`src/rtl/fft_pkg.sv`:
```
// Shared types and constants for the FFT frame sequencer and its frame buffer.
package fft_pkg;

  localparam int unsigned DefaultLgn  = 4;
  localparam int unsigned DefaultDw   = 16;
  localparam int unsigned FrameCntW   = 16;
  localparam int unsigned TimeoutCntW = 16;

  typedef enum logic [2:0] {
    StIdle,
    StFill,
    StStart,
    StDrain,
    StWait
  } seq_state_e;

endpackage

```
`src/rtl/fft_frame_buf.sv`:
```
// Frame buffer: 2**LGN x DW storage, synchronous write, asynchronous read.
module fft_frame_buf
  import fft_pkg::*;
#(
  parameter int unsigned LGN = DefaultLgn,
  parameter int unsigned DW  = DefaultDw
) (
  input  logic           clk_i,
  input  logic           we_i,
  input  logic [LGN-1:0] waddr_i,
  input  logic [DW-1:0]  wdata_i,
  input  logic [LGN-1:0] raddr_i,
  output logic [DW-1:0]  rdata_o
);

  logic [DW-1:0] mem_q [2**LGN];

  // Contents are intentionally not reset; every slot is rewritten before it is read.
  always_ff @(posedge clk_i) begin
    if (we_i) begin
      mem_q[waddr_i] <= wdata_i;
    end
  end

  assign rdata_o = mem_q[raddr_i];

endmodule

```
`src/rtl/fft_frame_sequencer.sv`:
```
// Collects a frame of 2**LGN samples, pulses start, streams the frame into the FFT core
// and waits for done under a timeout watchdog.
module fft_frame_sequencer
  import fft_pkg::*;
#(
  parameter int unsigned LGN     = DefaultLgn,
  parameter int unsigned DW      = DefaultDw,
  parameter int unsigned TIMEOUT = 255
) (
  input  logic                 i_clk,
  input  logic                 i_reset,
  input  logic                 i_enable,
  input  logic [DW-1:0]        i_sample,
  input  logic                 i_sample_valid,
  output logic                 o_sample_ready,
  output logic                 o_fft_start,
  output logic [DW-1:0]        o_fft_val,
  output logic                 o_fft_valid,
  output logic                 o_fft_last,
  input  logic                 i_fft_ready,
  input  logic                 i_fft_done,
  output logic                 o_busy,
  output logic [FrameCntW-1:0] o_frame_count,
  output logic                 o_timeout,
  input  logic                 i_clear_err
);

  localparam int unsigned N = 2 ** LGN;
  localparam logic [LGN-1:0] LastIdx = LGN'(N - 1);
  localparam logic [TimeoutCntW-1:0] TimeoutLast = TimeoutCntW'(TIMEOUT - 1);

  seq_state_e             state_q, state_d;
  logic [LGN-1:0]         wr_ptr_q, wr_ptr_d;
  logic [LGN-1:0]         rd_ptr_q, rd_ptr_d;
  logic [TimeoutCntW-1:0] tmo_cnt_q, tmo_cnt_d;
  logic [FrameCntW-1:0]   frame_cnt_q, frame_cnt_d;
  logic                   timeout_q, timeout_d;
  logic                   buf_we;
  logic [DW-1:0]          buf_rdata;

  fft_frame_buf #(
    .LGN (LGN),
    .DW  (DW)
  ) u_buf (
    .clk_i   (i_clk),
    .we_i    (buf_we),
    .waddr_i (wr_ptr_q),
    .wdata_i (i_sample),
    .raddr_i (rd_ptr_q),
    .rdata_o (buf_rdata)
  );

  always_ff @(posedge i_clk or posedge i_reset) begin
    if (i_reset) begin
      state_q     <= StIdle;
      wr_ptr_q    <= '0;
      rd_ptr_q    <= '0;
      tmo_cnt_q   <= '0;
      frame_cnt_q <= '0;
      timeout_q   <= 1'b0;
    end else begin
      state_q     <= state_d;
      wr_ptr_q    <= wr_ptr_d;
      rd_ptr_q    <= rd_ptr_d;
      tmo_cnt_q   <= tmo_cnt_d;
      frame_cnt_q <= frame_cnt_d;
      timeout_q   <= timeout_d;
    end
  end

  always_comb begin
    state_d     = state_q;
    wr_ptr_d    = wr_ptr_q;
    rd_ptr_d    = rd_ptr_q;
    tmo_cnt_d   = tmo_cnt_q;
    frame_cnt_d = frame_cnt_q;
    // Clear is applied first so a same-cycle timeout set below takes priority.
    timeout_d   = timeout_q & ~i_clear_err;
    buf_we      = 1'b0;

    unique case (state_q)
      StIdle: begin
        if (i_enable) begin
          state_d = StFill;
        end
      end
      StFill: begin
        buf_we = i_sample_valid;
        if (!i_enable) begin
          // Partial frame is dropped even if a sample lands this cycle.
          wr_ptr_d = '0;
          state_d  = StIdle;
        end else if (i_sample_valid) begin
          if (wr_ptr_q == LastIdx) begin
            wr_ptr_d = '0;
            state_d  = StStart;
          end else begin
            wr_ptr_d = wr_ptr_q + 1'b1;
          end
        end
      end
      StStart: begin
        state_d = StDrain;
      end
      StDrain: begin
        if (i_fft_ready) begin
          if (rd_ptr_q == LastIdx) begin
            rd_ptr_d = '0;
            state_d  = StWait;
          end else begin
            rd_ptr_d = rd_ptr_q + 1'b1;
          end
        end
      end
      StWait: begin
        if (i_fft_done) begin
          frame_cnt_d = frame_cnt_q + 1'b1;
          tmo_cnt_d   = '0;
          state_d     = i_enable ? StFill : StIdle;
        end else if (tmo_cnt_q == TimeoutLast) begin
          timeout_d = 1'b1;
          tmo_cnt_d = '0;
          state_d   = StIdle;
        end else begin
          tmo_cnt_d = tmo_cnt_q + 1'b1;
        end
      end
      default: begin
        state_d = StIdle;
      end
    endcase
  end

  assign o_sample_ready = (state_q == StFill);
  assign o_fft_start    = (state_q == StStart);
  assign o_fft_valid    = (state_q == StDrain);
  assign o_fft_last     = o_fft_valid && (rd_ptr_q == LastIdx);
  assign o_fft_val      = o_fft_valid ? buf_rdata : '0;
  assign o_busy         = (state_q != StIdle);
  assign o_frame_count  = frame_cnt_q;
  assign o_timeout      = timeout_q;

endmodule
```
`config.mk`:
```
export PLATFORM = ihp-sg13g2
export DESIGN_NAME = fft_frame_sequencer
export DESIGN_NICKNAME = d
export VERILOG_FILES = /design/src/rtl/fft_pkg.sv /design/src/rtl/fft_frame_buf.sv /design/src/rtl/fft_frame_sequencer.sv
export SDC_FILE = /design/constraint.sdc
export NUM_CORES = 1
export LEC_CHECK = 0
export BUFFER_PORTS_ARGS = -buffer_cell sg13g2_buf_1
export CORE_MARGIN = 20
export CORE_UTILIZATION = 65
export DETAILED_ROUTE_END_ITERATION = 7
export GPL_TIMING_DRIVEN = 0
export PLACE_DENSITY_LB_ADDON = 0.08
export SYNTH_ARGS = -nofsm -noshare
export SYNTH_HDL_FRONTEND = slang
export SYNTH_SLANG_ARGS = --single-unit
```
`constraint.sdc`:
```
create_clock -name i_clk -period 1.95 [get_ports i_clk]
set_input_delay 0.2925 -clock i_clk [delete_from_list [all_inputs] [get_ports i_clk]]
set_output_delay 0.2925 -clock i_clk [all_outputs]
set_load 0.02 [all_outputs]
```
==> flow_summary.toml, run 1 <==
[layout]
regArea_sq_um = 14700
multiInputGateArea_sq_um = 9898
utilization_pct = 78.84
antenna_cells = 0
syn_to_final_growth_pct = 19.31
nNetsFinal = 1443
fillers = 1395
drive_above_1_share_pct = 11.54
final_cell_area_sq_um = 30790

[detailed_routing]
wire_per_inst_um = 31.73
drcViolationCount = 0
dr.pass1.iters = 4
drt_iter0_drc = 393
ant_nets = 0
vias = 8455
drt_wl_total_um = 45090
drt-vias-per-instance = 5.950

[global_routing]
grt_antenna_before_repair = 0
grt_max_degree = 9
grt_pass1_vias = 9385
overflow = 0
grt_usage_pct = 10.41
grt_first_pass_wirelength_um = 69270

[clocking]
cts_tree = "built"
cts.path.max_buffers = 3
htreeDepth = 3
clock_latency_ns = 0.31
hold_buffers = 0
numClockSinks = 300
numCtsBuffers = 47
clockRootBuffer = "buf_8"
clkTransAtPathRegs_ns = 0.03

[timing]
max_freq_mhz = 540.1
finClkSkew_ns = 0.007725
setup_viol = 0
fin_crit_sh_pct = 94.95
hold_ws_ns = 0.1691
setup_slack_ns = 0.09842
drv_fanout = 0
worstMarginPinSlew_ns = 0.3385
relSlewSlack_pct = 86.50
maxSlewViolCount = 0
hold_viol = 0
finalCriticalPeriod_ns = 1.852

[critical_path]
cpPeakStageDelay_ns = 0.25
crit_path_end_kind = "primary output"
worstPathArrival_ns = 1.56
start_kind = "register"
crit_cells = 8
path_delay_family = "buffers and inverters"
r2r_setup_slack_ns = 0.13
worstSetupPathType = "reg -> out"
path_buf_inv = 4
reg2reg_from = "state_q[0]"
crit_slowest_cell = "mux4_1"
path_cells = "buf_8 -> buf_2 -> buf_8 -> mux4_1 -> mux2_1 -> nand2_1 -> o21ai_1 -> buf_2"
r2r_cells = 12
required_ns = 1.66
r2r_end = "u_buf.mem_q[6][13]"
cp_max_fo = 8

[die]
dieArea_sq_um = 57250
core_area_sq_um = 39060
die_h_um = 239.3
ios = 61
rows = 52
initial_utilization_pct = 66.08
taps = 0
die_w_um = 239.3

[synth]
yosys_warnings = 1
synth_common_cells = "dfrbpq_1 (300), mux2_1 (272), mux4_1 (64)"
synth-seq-cells = 300
synth_top_flop_cell = "dfrbpq_1"
synth_cells = 1007
synth_cell_type_count = 35
ys_seq_area_share_pct = 56.94
yosysMostFrequentCell = "dfrbpq_1"
synth_top_area_share_pct = 56.94
synth.area.top_cells = "dfrbpq_1 (57%), mux2_1 (19%), mux4_1 (9.4%)"
synth.cell_area_sq_um = 25810
avgSynthCellArea_sq_um = 25.63
synth_largest_area_cell = "dfrbpq_1"

[place]
gp_congestion = 0.4859
io_buffers = 43
placed_area_sq_um = 28470
post-place-ws_ns = -0.4069
hpwlAfterDp_um = 34840

[min_path]
holdPathStages = 3
hp-start = "i_clear_err"
min_to = "o_timeout"
holdCritPathClass = "in -> reg"

[job]
maxCapViolCount = 0

[power_and_ir_drop]
ir_drop_uv = 9216
p_total_mw = 19.01
power.leakage_nw = 754.6
p_per_area_nw_per_um2 = 617.3

[run_status]
outcome = "finished clean"
==> through the flow <==
stage	setup TNS, ns	std cells
5_1_grt	-0.003438	1421
4_1_cts	0	1421
3_5_place_dp	-4.275	1374
2_1_floorplan	0	1262
6_report	0	1421
3_3_place_gp	0	1305
==> per-layer routing <==
| layer | track usage (%) | wire, um |
|---|---|---|
| Metal5 | 0 | 0 |
| Metal4 | 0 | 629 |
| Metal3 | 17.69 | 21390 |
| Metal2 | 24.64 | 23070 |
==> logic make-up (layout without fill, tap and decap cells) <==
logic type	after synthesis	count (layout)	synth area share [%]
muxes	336	336	28.57
DFF	300	300	56.94
and+or+nand+nor	161	161	5.596
buffers and inverters	117	276	4.851
AOI/OAI and AO/OA	64	64	2.439
xor gates and xnor gates	28	28	1.575
other	1	256	0.02812
==> repair_timing <==
action                                  CTS  global route
setup buffers                             1             0
gates resized for setup                  52            25
endpoints found under the setup margin   57            50
pin swaps                                 3             2
==> layout by cell type (no fill, tap or decap), types with 33 or more instances in the layout <==
cell      Yosys  layout
buf_1        56     128
buf_16        5      45
buf_2        33      50
dfrbpq_1    300     296
mux2_1      272     272
mux4_1       64      64
nand2_1      47      46
o21ai_1      33      33
tiehi         1     256
==> how the worst max path moves through the flow <==
| stage | from | to | slack (ns) |
|---|---|---|---|
| floorplan | rd_ptr_q[0] | o_fft_val[3] | 0.50 |
| global placement | rd_ptr_q[0] | o_fft_val[6] | 0.09 |
| detailed placement | rd_ptr_q[0] | o_fft_val[13] | -0.41 |
| CTS | rd_ptr_q[1] | o_fft_val[11] | 0.004 |
| global route | rd_ptr_q[0] | o_fft_val[10] | -0.003 |
| finish | rd_ptr_q[0] | o_fft_val[6] | 0.1 |
==> power by group <==
group	switching, mW	internal [mW]
Clock	1.76	3.31
Combinational	1.67	2.55
Sequential	0.309	9.41
Total	3.74	15.3
==> flip-flops by register name, summed over array words and instances, names as in the netlist <==
name	cells
u_buf.mem_q	256
o_timeout	1
rd_ptr_q	4
o_frame_count	16
state_q	3
tmo_cnt_q	16
wr_ptr_q	4
==> area by class of cell <==
class                           instances  area share (%)
Multi-Input combinational cell        589           32.14
Clock inverter                          1         0.03535
Sequential cell                       300           47.75
Buffer                                105           3.942
Inverter                                8          0.2003
Clock buffer                           49           6.581
Tie cell                              256           6.033
Timing Repair Buffer                  113           3.317
==> worst register-to-register path, stage delays in order, from the launching register on <==
cell and delay (ns):
dfrbpq_1 0.22, nor2b_2 0.17, nand2b_2 0.08, buf_8 0.09
buf_1 0.19, inv_8 0.05, nand4_1 0.10, buf_4 0.12
nor2_1 0.06, buf_4 0.16, buf_16 0.10, buf_2 0.15
mux2_1 0.20
No activity file was read; power rests on OpenSTA's default activity.
==> run 2, diff against run 1 <==
--- a/config.mk
+++ b/config.mk
@@ -7,7 +7,7 @@
 export LEC_CHECK = 0
 export BUFFER_PORTS_ARGS = -buffer_cell sg13g2_buf_1
 export CORE_MARGIN = 20
-export CORE_UTILIZATION = 65
+export CORE_UTILIZATION = 64
 export DETAILED_ROUTE_END_ITERATION = 7
 export GPL_TIMING_DRIVEN = 0
 export PLACE_DENSITY_LB_ADDON = 0.08
==> flow_summary.toml, run 2 (synthesis results as in run 1) <==
[run_status]
outcome = "finished clean"

[critical_path]
cpPeakStageDelay_ns = 0.24
worstPathArrival_ns = 1.60
start_kind = "register"
path_cells = "buf_16 -> buf_4 -> nand2_2 -> inv_4 -> nand2b_2 -> buf_8 -> buf_2 -> buf_4 -> o21ai_1 -> buf_2"
crit_path_end_kind = "primary output"
crit_slowest_cell = "o21ai_1"
worstSetupPathType = "reg -> out"
cp_max_fo = 8
path_buf_inv = 7
path_delay_family = "buffers and inverters"
required_ns = 1.66

[timing]
drv_fanout = 0
max_freq_mhz = 527.1
worstMarginPinSlew_ns = 0.2905
relSlewSlack_pct = 88.42
hold_viol = 0
fin_crit_sh_pct = 97.28
maxSlewViolCount = 0
setup-tns-final_ns = 0
hold_ws_ns = 0.1728
finalCriticalPeriod_ns = 1.897
finClkSkew_ns = 0.008964
setup_viol = 0

[power_and_ir_drop]
power.leakage_nw = 779.5
p_per_area_nw_per_um2 = 619.1
ir_drop_uv = 10030
p_total_mw = 19.10
pwr-share-comb_pct = 22.6
switching_share_pct = 19.85
intPower_mw = 15.31
p_switching_mw = 3.792
pwr-share-clk_pct = 26.6
pwr-share-seq_pct = 50.9

[detailed_routing]
wl_metal4_um = 692
drt_iter0_drc = 410
ant_nets = 0
vias = 8453
wl_metal3_um = 21540
wire_per_inst_um = 31.70
dr.pass1.iters = 4
drt_wl_total_um = 45140
drcViolationCount = 0
wl_metal2_um = 22900
drt-vias-per-instance = 5.936

[job]
maxCapViolCount = 0

[global_routing]
grt_pass1_vias = 9105
grt_usage_pct = 10.30
grt_antenna_before_repair = 0
grt_max_degree = 9
overflow = 0
grt_first_pass_wirelength_um = 68640

[clocking]
cts_tree = "built"
numClockSinks = 300
clkTransAtPathRegs_ns = 0.03
htreeDepth = 3
numCtsBuffers = 47
clock_latency_ns = 0.31
cts.path.max_buffers = 3
clockRootBuffer = "buf_8"

[die]
dieArea_sq_um = 57990
taps = 0
ios = 61
die_h_um = 240.8
core_area_sq_um = 39440
initial_utilization_pct = 65.44
die_w_um = 240.8
rows = 52

[layout]
multiInputGateArea_sq_um = 9898
syn_to_final_growth_pct = 19.54
drive_above_1_share_pct = 11.45
antenna_cells = 0
largest_register_ffs = 256
top_register = "u_buf.mem_q"
utilization_pct = 78.23
regArea_sq_um = 14710
final_common_cell = "dfrbpq_1"
final_cell_mix = "dfrbpq_1 (295), mux2_1 (272), tiehi (256)"
fillers = 1404
nNetsFinal = 1446
final_cell_area_sq_um = 30850

[place]
placed_area_sq_um = 28470
hpwlAfterDp_um = 34950
gp_congestion = 0.4910
io_buffers = 43

[min_path]
holdCritPathClass = "in -> reg"
run 2: changes by cell type in the layout (fill, tap and decap cells not counted):
cell,before,now
buf_2,50,46
a21oi_1,13,14
buf_4,22,21
dfrbpq_1,296,295
nand2b_1,10,9
buf_8,22,25
nand2b_2,2,3
a21oi_2,5,4
buf_1,128,133
dfrbpq_2,4,5
run 2: final timing paths:
kind,startpoint,to,slack [ns],cells past startpoint
worst max-delay path,state_q[1],o_fft_val[7],0.05,10
worst min-delay path,i_clear_err,o_timeout,0.17,3
worst max register to register,state_q[0],u_buf.mem_q[7][9],0.12,9
worst min register to register,o_frame_count[15],o_frame_count[15],0.28,1
max in group asynchronous,i_reset,state_q[2],0.84,6
min in group asynchronous,i_reset,wr_ptr_q[3],0.39,3
run 2: cell type report:
cell class | count | share of cell area [%]
plain buffers | 105 | 4.011
clock buffers | 49 | 6.569
clock inverters | 1 | 0.03529
inverters | 8 | 0.2000
multi-input cells | 589 | 32.08
flip-flops and latches | 300 | 47.67
tie cells | 256 | 6.022
repair buffers | 116 | 3.417
run 2: worst reg2reg max path, stage by stage (launching register included):
cell and delay (ns):
dfrbpq_2 0.20, nor2b_2 0.14, nand2b_2 0.09, buf_8 0.09, buf_1 0.19, nor3_1 0.21, buf_2 0.21, buf_2 0.13
buf_1 0.23, mux2_1 0.22
run 2: through the flow:
step / instances / worst slack, ns
2_1_floorplan: 1262 / 0.4996
3_3_place_gp: 1305 / 0.03701
3_5_place_dp: 1374 / -0.4170
4_1_cts: 1422 / 0.001477
5_1_grt: 1424 / -0.007822
6_report: 1424 / 0.05300
run 2: routing by layer:
| layer | global-route usage [%] | part of all wire [%] | vias to the layer above |
|---|---|---|---|
| Metal4 | 0 | 1.5 | 2 |
| Metal2 | 24.28 | 51 | 3843 |
| Metal5 | 0 | 0.024 | - |
| Metal3 | 17.59 | 48 | 123 |
| Metal1 | - | - | 4485 |
run 2: power by group through the flow:
| stage | clock, mW | sequential (mW) | combinational [mW] |
|---|---|---|---|
| after floorplan | 0 | 9.64 | 3.16 |
| after global placement | 0 | 9.70 | 3.83 |
| after detailed placement | 0 | 9.73 | 4.05 |
| after CTS | 5.09 | 9.71 | 4.19 |
| after global routing | 5.29 | 9.77 | 4.53 |
| final | 5.08 | 9.72 | 4.31 |
run 2: timing repair:
action,CTS,global route
pin swaps,2,2
setup buffers,2,2
hold buffers,0,0
gates resized for setup,55,26
setup endpoints to repair,59,63
==> run 3, diff against run 2 <==
==> constraint.sdc (replaced) <==
create_clock -name i_clk -period 1.95 [get_ports i_clk]
set_input_delay 0.2925 -clock i_clk [delete_from_list [all_inputs] [get_ports i_clk]]
set_output_delay 0.2925 -clock i_clk [all_outputs]
set_load 0.1 [all_outputs]
==> flow_summary.toml, run 3 (synthesis results as in run 1) <==
[timing]
finClkSkew_ns = 0.008033
relSlewSlack_pct = 82.69
maxSlewViolCount = 0
hold_viol = 0
setup-tns-final_ns = 0
finalCriticalPeriod_ns = 1.895
grt_setup_unrepaired = "yes"
setup_slack_ns = 0.05520
fin_crit_sh_pct = 97.17
worstMarginPinSlew_ns = 0.4340
max_freq_mhz = 527.8
setup_viol = 0
drv_fanout = 0

[clocking]
clkTransAtPathRegs_ns = 0.03
clock_latency_ns = 0.31
htreeDepth = 3
hold_buffers = 0
cts_tree = "built"
cts.path.max_buffers = 3
clockRootBuffer = "buf_8"
numClockSinks = 300
numCtsBuffers = 47

[die]
initial_utilization_pct = 65.44
die_w_um = 240.8
ios = 61
die_h_um = 240.8
dieArea_sq_um = 57990
core_area_sq_um = 39440
rows = 52
taps = 0

[job]
maxCapViolCount = 0

[critical_path]
worstSetupPathType = "reg -> out"
crit_path_end_kind = "primary output"
cpPeakStageDelay_ns = 0.22
start_kind = "register"
worstPathArrival_ns = 1.60
r2r_cells = 9
cp_max_fo = 8
cp_common_cell = "buf_8"
path_cells = "buf_8 -> buf_8 -> buf_4 -> buf_8 -> mux4_1 -> a21oi_1 -> o21ai_1 -> buf_8"
path_buf_inv = 5
path_delay_family = "buffers and inverters"
crit_slowest_cell = "o21ai_1"
required_ns = 1.66
crit_cells = 8

[detailed_routing]
dr.pass1.iters = 4
drt_iter0_drc = 483
ant_nets = 0
dr.max_layer_used = "Metal4"
drt_wl_total_um = 45340
wl_metal2_um = 23430
wire_per_inst_um = 31.79
vias = 8449
drt-vias-per-instance = 5.925
wl_metal3_um = 21170
drcViolationCount = 0
wl_metal4_um = 738

[place]
post-place-ws_ns = -0.5945
io_buffers = 43
gp_congestion = 0.4923
hpwlAfterDp_um = 34930
dpl.cell_count = 1374

[global_routing]
overflow = 0
grt_usage_pct = 10.34
grt_antenna_before_repair = 0
grt_first_pass_wirelength_um = 68820
grt_pass1_vias = 9252
grt_max_degree = 9

[power_and_ir_drop]
switching_share_pct = 20.89
pwr-share-clk_pct = 26.0
pwr-share-comb_pct = 24.2
ir_drop_uv = 15500
pwr-share-seq_pct = 49.8
intPower_mw = 15.43
p_per_area_nw_per_um2 = 627.9
power.leakage_nw = 780.7
p_switching_mw = 4.076

[layout]
nNetsFinal = 1448
fin_cells = 1426
syn_to_final_growth_pct = 20.39
largest_register_ffs = 256
drive_above_1_share_pct = 11.78
final_common_cell = "dfrbpq_1"
antenna_cells = 0
top_register = "u_buf.mem_q"
final_cell_mix = "dfrbpq_1 (295), mux2_1 (272), tiehi (256)"

[min_path]
holdCritPathClass = "in -> reg"
holdPathStages = 3

[run_status]
outcome = "finished clean"
-- run 3: changes by cell type in the layout (fill, tap and decap cells not counted), sizes merged --
cell | previous run | this run
buf | 270 | 272
-- run 3: layer usage --
| metal | vias to the layer above | global-route usage [%] |
|---|---|---|
| Metal3 | 98 | 17.34 |
| Metal5 | - | 0 |
| Metal4 | 0 | 0.06754 |
| Metal1 | 4501 | - |
| Metal2 | 3850 | 24.72 |
-- run 3: cell type report --
| cell class | count | area [sq um] |
|---|---|---|
| plain buffers | 105 | 1245 |
| clock buffers | 49 | 2027 |
| clock inverters | 1 | 10.89 |
| fillers | 1357 | 8364 |
| inverters | 8 | 61.69 |
| multi-input cells | 589 | 9865 |
| flip-flops and latches | 300 | 14710 |
| tie cells | 256 | 1858 |
| repair buffers | 118 | 1301 |
-- run 3: final timing paths --
check | slack (ns) | end | startpoint
worst min register to register | 0.28 | o_frame_count[15] | o_frame_count[15]
worst min-delay path | 0.17 | o_timeout | i_clear_err
worst max-delay path | 0.06 | o_fft_val[14] | rd_ptr_q[2]
worst max register to register | 0.12 | u_buf.mem_q[3][13] | state_q[0]
min in group asynchronous | 0.50 | rd_ptr_q[2] | i_reset
max in group asynchronous | 0.95 | o_frame_count[13] | i_reset
-- run 3: worst register-to-register path: cells and delay by family (launching register included) --
kind | cells | stage delay [ns]
muxes | 1 | 0.21
and+or+nand+nor | 3 | 0.48
DFF | 1 | 0.20
buffers and inverters | 5 | 0.82
-- run 3: stage by stage --
stage / util (%) / total power [mW] / hold slack, ns / instance area (sq um)
after detailed placement: 72.22 / 14.07 / 0.2810 / 28480
final: 78.79 / 19.51 / 0.1734 / 31070
after global routing: 78.79 / 20.02 / 0.1501 / 31070
after global placement: 70.95 / 13.80 / 0.2714 / 27980
after floorplan: - / 13.12 / 0.2772 / 27670
after CTS: 78.45 / 19.40 / 0.1474 / 30940
-- run 3: power by group through the flow --
stage / sequential [mW] / clock [mW] / combinational (mW)
floorplan: 9.65 / 0 / 3.48
global placement: 9.70 / 0 / 4.10
detailed placement: 9.73 / 0 / 4.33
CTS: 9.71 / 5.10 / 4.59
global route: 9.77 / 5.31 / 4.94
finish: 9.71 / 5.08 / 4.72
-- run 3: timing repair --
item                       CTS  global route
setup endpoints to repair   58            51
resized for setup           93            18
pin swaps                    5             3
setup buffers                1             5
